## src/rtl/i2c_target_regs.sv

```systemverilog
// I2C target with a byte-wide register file: pointer-then-data writes, auto-incrementing reads.
// Pins to decision: 3 clk. The bus is the only source of backpressure; SCL is never stretched.
module i2c_target_regs #(
   parameter logic [6:0] ADDR  = 7'h55,
   parameter int         NREGS = 4,
   localparam int        PW    = $clog2(NREGS)
) (
   input  logic          clk,
   input  logic          reset_n,
   input  logic          scl,
   input  logic          sda_in,
   output logic          sda_oe,
   output logic          busy,
   output logic          wr_valid,
   output logic [PW-1:0] wr_addr,
   output logic [7:0]    wr_data
);

   typedef enum logic [2:0] {
      IDLE, ADDR_ST, ADDR_ACK, WR_BYTE, WR_ACK, RD_BYTE, RD_ACK, WAIT_STOP
   } state_t;

   state_t        state_q, state_d;
   logic          scl_s1, scl_s2, scl_d;
   logic          sda_s1, sda_s2, sda_d;
   logic [3:0]    bit_cnt_q, bit_cnt_d;
   logic [7:0]    shreg_q, shreg_d;
   logic [PW-1:0] ptr_q, ptr_d;
   logic          first_q, first_d;
   logic          ack_q, ack_d;
   logic          sda_oe_d;
   logic          byte_done_q, byte_done_d;
   logic          busy_set;
   logic [7:0]    regs [NREGS];
   logic [7:0]    rd_byte;
   logic [2:0]    rd_idx;

   // Bus conditions are evaluated on the synchronised copies only.
   wire scl_rise  = scl_s2 & ~scl_d;
   wire scl_fall  = ~scl_s2 & scl_d;
   wire start_det = scl_s2 & scl_d & sda_d & ~sda_s2;
   wire stop_det  = scl_s2 & scl_d & ~sda_d & sda_s2;

   always_comb begin
      state_d     = state_q;
      bit_cnt_d   = bit_cnt_q;
      shreg_d     = shreg_q;
      ptr_d       = ptr_q;
      first_d     = first_q;
      ack_d       = ack_q;
      sda_oe_d    = sda_oe;
      byte_done_d = 1'b0;
      busy_set    = 1'b0;
      rd_byte     = regs[ptr_q];
      rd_idx      = 3'd7 - bit_cnt_q[2:0];

      if (byte_done_q)
         ptr_d = ptr_q + PW'(1);

      if (start_det) begin
         state_d   = ADDR_ST;
         bit_cnt_d = 4'd0;
         sda_oe_d  = 1'b0;
      end else if (stop_det) begin
         state_d  = IDLE;
         sda_oe_d = 1'b0;
      end else begin
         case (state_q)
            IDLE: ;
            ADDR_ST: begin
               if (scl_rise) begin
                  shreg_d   = {shreg_q[6:0], sda_s2};
                  bit_cnt_d = bit_cnt_q + 4'd1;
               end else if (scl_fall && bit_cnt_q == 4'd8) begin
                  if (shreg_q[7:1] == ADDR) begin
                     sda_oe_d = 1'b1;
                     busy_set = 1'b1;
                     state_d  = ADDR_ACK;
                  end else begin
                     state_d = WAIT_STOP;
                  end
               end
            end
            ADDR_ACK: begin
               if (scl_fall) begin
                  if (shreg_q[0]) begin
                     sda_oe_d  = ~rd_byte[7];
                     bit_cnt_d = 4'd1;
                     state_d   = RD_BYTE;
                  end else begin
                     sda_oe_d  = 1'b0;
                     bit_cnt_d = 4'd0;
                     first_d   = 1'b1;
                     state_d   = WR_BYTE;
                  end
               end
            end
            WR_BYTE: begin
               if (scl_rise) begin
                  shreg_d   = {shreg_q[6:0], sda_s2};
                  bit_cnt_d = bit_cnt_q + 4'd1;
                  // The register write itself lands one cycle later from shreg_q.
                  if (bit_cnt_q == 4'd7 && !first_q)
                     byte_done_d = 1'b1;
               end else if (scl_fall && bit_cnt_q == 4'd8) begin
                  if (first_q) begin
                     ptr_d   = shreg_q[PW-1:0];
                     first_d = 1'b0;
                  end
                  sda_oe_d = 1'b1;
                  state_d  = WR_ACK;
               end
            end
            WR_ACK: begin
               if (scl_fall) begin
                  sda_oe_d  = 1'b0;
                  bit_cnt_d = 4'd0;
                  state_d   = WR_BYTE;
               end
            end
            RD_BYTE: begin
               if (scl_fall) begin
                  if (bit_cnt_q == 4'd8) begin
                     sda_oe_d = 1'b0;
                     state_d  = RD_ACK;
                  end else begin
                     sda_oe_d  = ~rd_byte[rd_idx];
                     bit_cnt_d = bit_cnt_q + 4'd1;
                  end
               end
            end
            RD_ACK: begin
               if (scl_rise) begin
                  ack_d = ~sda_s2;
                  if (!sda_s2)
                     ptr_d = ptr_q + PW'(1);
               end else if (scl_fall) begin
                  // ptr_q already points at the next register here.
                  if (ack_q) begin
                     sda_oe_d  = ~rd_byte[7];
                     bit_cnt_d = 4'd1;
                     state_d   = RD_BYTE;
                  end else begin
                     sda_oe_d = 1'b0;
                     state_d  = WAIT_STOP;
                  end
               end
            end
            WAIT_STOP: sda_oe_d = 1'b0;
            default:   state_d  = IDLE;
         endcase
      end
   end

   always_ff @(posedge clk or negedge reset_n) begin
      if (!reset_n) begin
         scl_s1      <= 1'b1;
         scl_s2      <= 1'b1;
         scl_d       <= 1'b1;
         sda_s1      <= 1'b1;
         sda_s2      <= 1'b1;
         sda_d       <= 1'b1;
         state_q     <= IDLE;
         bit_cnt_q   <= 4'd0;
         shreg_q     <= 8'h00;
         ptr_q       <= '0;
         first_q     <= 1'b0;
         ack_q       <= 1'b0;
         sda_oe      <= 1'b0;
         byte_done_q <= 1'b0;
         busy        <= 1'b0;
         wr_valid    <= 1'b0;
         wr_addr     <= '0;
         wr_data     <= 8'h00;
         for (int i = 0; i < NREGS; i++)
            regs[i] <= 8'h00;
      end else begin
         scl_s1      <= scl;
         scl_s2      <= scl_s1;
         scl_d       <= scl_s2;
         sda_s1      <= sda_in;
         sda_s2      <= sda_s1;
         sda_d       <= sda_s2;
         state_q     <= state_d;
         bit_cnt_q   <= bit_cnt_d;
         shreg_q     <= shreg_d;
         ptr_q       <= ptr_d;
         first_q     <= first_d;
         ack_q       <= ack_d;
         sda_oe      <= sda_oe_d;
         byte_done_q <= byte_done_d;
         wr_valid    <= byte_done_q;
         if (busy_set)
            busy <= 1'b1;
         else if (state_q == IDLE)
            busy <= 1'b0;
         if (byte_done_q) begin
            regs[ptr_q] <= shreg_q;
            wr_addr     <= ptr_q;
            wr_data     <= shreg_q;
         end
      end
   end

endmodule

```

## config.mk

```make
export PLATFORM = ihp-sg13g2
export DESIGN_NAME = i2c_target_regs
export DESIGN_NICKNAME = d
export VERILOG_FILES = /design/src/rtl/i2c_target_regs.sv
export SDC_FILE = /design/constraint.sdc
export NUM_CORES = 1
export LEC_CHECK = 0
export BUFFER_PORTS_ARGS = -buffer_cell sg13g2_buf_2
export CAP_MARGIN = 20
export CELL_PAD_IN_SITES_DETAIL_PLACEMENT = 1
export CELL_PAD_IN_SITES_GLOBAL_PLACEMENT = 1
export CORE_MARGIN = 22
export CORE_UTILIZATION = 50
export CTS_BUF_LIST = sg13g2_buf_8 sg13g2_buf_16
export DETAILED_ROUTE_END_ITERATION = 10
export GPL_TIMING_DRIVEN = 1
export PLACE_DENSITY_LB_ADDON = 0.1
export REMOVE_ABC_BUFFERS = 1
export SETUP_SLACK_MARGIN = 0.3
export SYNTH_ARGS = -nofsm -noshare
export SYNTH_HDL_FRONTEND = slang
export SYNTH_SLANG_ARGS = --single-unit
```

## constraint.sdc

```tcl
create_clock -name clk -period 1.3 [get_ports clk]
set_input_delay 0.065 -clock clk [delete_from_list [all_inputs] [get_ports clk]]
set_output_delay 0.065 -clock clk [all_outputs]
set_load 0.05 [all_outputs]
```

# After elaboration in Yosys (flattened, before gate mapping)
# Cells that the tools add are included.
totals:
  reg_bits: 71
  out_inout_bits: 13
  wordCells: 174
op_classes:
  n_addsub: 3
  order_cmp: 3
  eq_ne: 34
  n_mux: 79
  bitwise_logic: 16
  reduce_logical: 17
ops:
  columns: ["operator", "count"]
  rows:
  - ["4-bit != test (second input constant)", 11]
  - ["3-bit two-way mux", 14]
  - ["4-bit two-way mux", 10]
  - ["1-bit two-way mux", 34]
  - ["32-bit bitwise mux", 1]
  - ["8-bit two-way mux", 3]
  - ["11-bit AND reduction", 2]
  - ["3-bit != test (second input constant)", 7]
  - ["4-bit one-hot mux with 5 select lines", 1]
  - ["2-bit two-way mux", 9]
  - ["3-bit one-hot mux with 6 select lines", 1]
  - ["8-bit binary-select mux with 2-bit select", 1]
  - ["8-bit demux with 2-bit select", 1]
  - ["3-bit == test (second input constant)", 4]
  - ["2-bit != test (second input constant)", 5]
  - ["10-bit AND reduction", 1]
  - ["9-bit nonzero test", 1]
  - ["1-bit inverter", 8]
  - ["4-bit AND reduction", 2]
  - ["8-bit nonzero test", 1]
  - ["1-bit bitwise AND", 7]
  - ["7-bit == test (second input constant)", 1]
  - ["1-bit one-hot mux with 7 select lines", 1]
  - ["7-bit AND reduction", 1]
  - ["other kinds (21)", 25]

# Longest topological paths before layout
depth:
  depth_word: 12
  ltp_mapped: 8
  mapped_depth_nobuf: 6

# Worst setup path after synthesis
# Ideal clock, no wire load.
synth_timing:
  kind: "flip-flop to flip-flop"
  from: "register ptr_q[0]"
  to: "register sda_oe"
  setup_time_ns: 0.124
  t_arrival_ns: 0.991
  t_required_ns: 1.176
  setup_slack_ns: 0.186
  path_stages_with_launch: 8
  n_path_buf: 1
  cell_sequence: "dfrbpq_1 buf_16 mux4_1 mux2_1 nor3_1 or4_1 nor4_1 nor3_1"
synth_via:
  elab_chain_len: 12
  word_cells_on_any_way: 18
  cone_classes: "mux: 15; bitwise: 3"
synth_lines:
  columns: ["element", "line", "text"]
  rows:
  - ["start, declared", "28", "logic [PW-1:0] ptr_q, ptr_d;"]
  - ["start signal, assigned", "187", "ptr_q <= ptr_d;"]
  - ["2-bit inverter with 3-bit output (implied by the code) (*)", "54", "rd_byte = regs[ptr_q];"]
  - ["8-bit binary-select mux with 2-bit select (*)", "54", null]
  - ["8-bit two-way mux (implied by the code) (*) (2 in a row)", "54", null]
  - ["1-bit binary-select mux with 3-bit select", "127", "sda_oe_d = ~rd_byte[rd_idx];"]
  - ["1-bit two-way mux (implied by the code)", "127", null]
  - ["1-bit inverter", "127", null]
  - ["1-bit two-way mux", "123", "if (bit_cnt_q == 4'd8) begin"]
  - ["1-bit two-way mux", "122", "if (scl_fall) begin"]
  - ["1-bit one-hot mux with 7 select lines (*)", "68", "case (state_q)"]
  - ["1-bit two-way mux (*)", "64", "end else if (stop_det) begin"]
  - ["1-bit two-way mux (*)", "60", "if (start_det) begin"]
  - ["end signal, assigned", "190", "sda_oe <= sda_oe_d;"]
  - ["end, declared", "12", "output logic sda_oe,"]
# Mark *: on every way between the ends. The rest lies on a longest branch, timed or not. The select of a mux whose other input is x is not followed.
# A chain may end at the register's enable or synchronous reset.

# Final worst setup path
# Ends and elaborated chain as after synthesis.

==> results.json <==
{
  "cts_tree": "done",
  "vias_per_cell": 6.48,
  "relSlewSlack": 0.883,
  "wire_per_inst_um": 31.6,
  "clk_path_buf_depth": 2,
  "dpl.hpwl_um": 8380,
  "p_leak_nw": 288,
  "port-buffer-count": 16,
  "metal3_length_um": 5430,
  "netlist_area_um2": 6230,
  "seqPwrFrac": 0.447,
  "worst_ep_required_time_ns": 1.47,
  "ys_seq_area_frac": 0.559,
  "grt_usage": 0.0718,
  "gr-total-overflow": 0,
  "outcome": "finished, violations left",
  "violations": "max-fanout violations",
  "area.growth.synth_to_final_pct": 28.7,
  "p_int_mw": 5.96,
  "drc_errors": 0,
  "period_needed_ns": 1.16,
  "avgSynthCellArea_um2": 21.7,
  "synthDistinctLibCells": 33,
  "die-area_um2": 24200,
  "power_density_nw_per_um2": 965,
  "ioPinCount": 17,
  "tap_cells": 0,
  "dp_slack_ns": 0.0344,
  "ir_drop_mv": 11.6,
  "cts_buffers": 17,
  "worstSetupPathType": "reg2reg",
  "crit_arrival_ns": 1.33,
  "fmax_mhz": 860,
  "final_common_cell": "buf_1",
  "rsz0062_at_grt": "yes",
  "synth_ff_type": "dfrbpq_1",
  "drive_above_1_share": 0.255,
  "n_fill_cell": 687,
  "fin_cells": 408,
  "vias": 2643,
  "setup_slack_ns": 0.138,
  "netSwitchingPower_mw": 1.77,
  "p_sw_frac": 0.228,
  "initial_core_util": 0.510,
  "die_h_um": 156,
  "drt-metal2-wl_um": 7130,
  "gp_congestion": 0.480,
  "mostFrequentLayoutCells": "buf_1 (64), dfrbpq_1 (60), mux2_1 (50)",
  "skew_ns": 0.0150,
  "grt_pass1_vias": 2766,
  "clock-sinks": 71,
  "wl_metal4_um": 317,
  "max-cap-violations": 0,
  "ant_nets": 0,
  "drv_fanout": 1,
  "period_share": 0.894,
  "hold_path_class": "in2async",
  "final_nets": 405,
  "finish.utilization": 0.656,
  "core_area_um2": 12200,
  "yosys_warnings": 1,
  "syn_inst": 287,
  "antenna_found_initial": 0,
  "fp.dieW_um": 156,
  "cp_max_fo": 8,
  "worstMarginPinSlew_ns": 0.294,
  "finalWirelength_um": 12900,
  "grt_max_degree": 17,
  "hold_viol": 0,
  "clkLatencyLatePin_ns": 0.30,
  "drtIter0Drc": 143,
  "setup_viol": 0,
  "htree_levels": 4,
  "startpoint_type": "flop",
  "dp.cells": 343,
  "comb_power_share": 0.212,
  "p_clk_frac": 0.340,
  "clkTransAtPathRegs_ns": 0.03,
  "drt-pass1-iter-count": 4,
  "crit_path_end_kind": "flop",
  "ys_ff_latch": 71,
  "rows": 29,
  "grt_pass1_wl_um": 18900,
  "diodes": 0,
  "cts_root_buffer": "buf_8",
  "slew_violations": 0,
  "postPlaceCellArea_um2": 6580,
  "design_area_um2": 8010
}
[state kept, by name, summed over array words and instances (netlist names), 2 cells and up]
register   cells
ptr_q          2
bit_cnt_q      4
shreg_q        8
wr_data        8
regs          32
state_q        3
wr_addr        2
[synth_stat cells, types with 6 or more instances]
cell type / number / area [um2]
dfrbpq_1: 71 / 3480
mux2_1: 50 / 907
nand2_1: 20 / 145
inv_1: 14 / 76.2
o21ai_1: 14 / 127
a21oi_1: 11 / 99.8
nor2b_1: 11 / 99.8
nand3_1: 10 / 90.7
buf_1: 9 / 65.3
nor2_1: 9 / 65.3
mux4_1: 8 / 305
nand2b_1: 6 / 54.4
nor3_1: 6 / 54.4
nor4_1: 6 / 65.3
[cells by family after synthesis]
kind of cell           share of synthesized area
AND/OR/NAND/NOR                            0.134
flip-flops                                 0.559
AO/OA/AOI/OAI                             0.0623
multiplexers                               0.195
XOR/XNOR                                 0.00233
buffers and inverters                     0.0475
[power by group through the flow]
| stage | sequential [mW] | combinational [mW] | clock [mW] |
|---|---|---|---|
| after detailed placement | 3.45 | 1.35 | 0 |
| after CTS | 3.45 | 1.52 | 2.64 |
| after floorplan | 3.58 | 0.713 | 0 |
| after global placement | 3.45 | 1.32 | 0 |
| final | 3.46 | 1.64 | 2.63 |
| after global routing | 3.49 | 1.76 | 2.75 |
[final cells by class]
cell class              count  area (um2)  share of cell area
repair buffers            111        1050               0.132
clock buffers              17         749              0.0935
clock inverters             9        49.0             0.00611
flip-flops and latches     71        3500               0.437
inverters                  14        81.6              0.0102
multi-input cells         186        2580               0.322
[metrics by stage]
stage / TNS [ns] / hold WS, ns / total power [mW]
after global placement: 0 / 0.173 / 4.77
final: 0 / 0.0229 / 7.73
after floorplan: -0.127 / 0.116 / 4.29
after detailed placement: 0 / 0.176 / 4.80
after CTS: 0 / 0.00854 / 7.62
after global routing: 0 / 0.0110 / 8.00
[per-layer routing]
metal,global-route usage,vias to the layer above,share of wire
Metal5,0,-,0
Metal4,0.000384,0,0.025
Metal3,0.111,55,0.42
Metal2,0.184,1254,0.55
Metal1,-,1334,-
[critical path: stages (launching register included)]
cell and delay (ns):
dfrbpq_2 0.19, buf_8 0.09, buf_1 0.08, mux4_1 0.23
nor4_2 0.04, or4_1 0.20, nor4_2 0.16, nor3_2 0.05
[timing repair]
action / CTS / global route
gates resized for setup: 44 / 23
endpoints found under the hold margin: 2 / 0
hold buffers: 2 / 0
endpoints found under the setup margin: 51 / 53
setup buffers: 27 / 10
pin swaps: 25 / 17
[final timing paths]
kind                               startpoint                      to  slack, ns  depth (start not counted)
setup / recovery           ptr_q[0]$_DFF_PN0_      sda_oe$_DFFE_PN0P_       0.14                          7
hold / removal                        reset_n  wr_data[4]$_DFFE_PN0P_       0.02                          1
setup reg to reg           ptr_q[0]$_DFF_PN0_      sda_oe$_DFFE_PN0P_       0.14                          7
hold reg to reg              sda_s1$_DFF_PN1_        sda_s2$_DFF_PN1_       0.19                          0
max in group asynchronous             reset_n      sda_oe$_DFFE_PN0P_       0.78                          3
min in group clk             sda_s1$_DFF_PN1_        sda_s2$_DFF_PN1_       0.19                          0
Note: power is estimated with default switching activity, not from simulation.
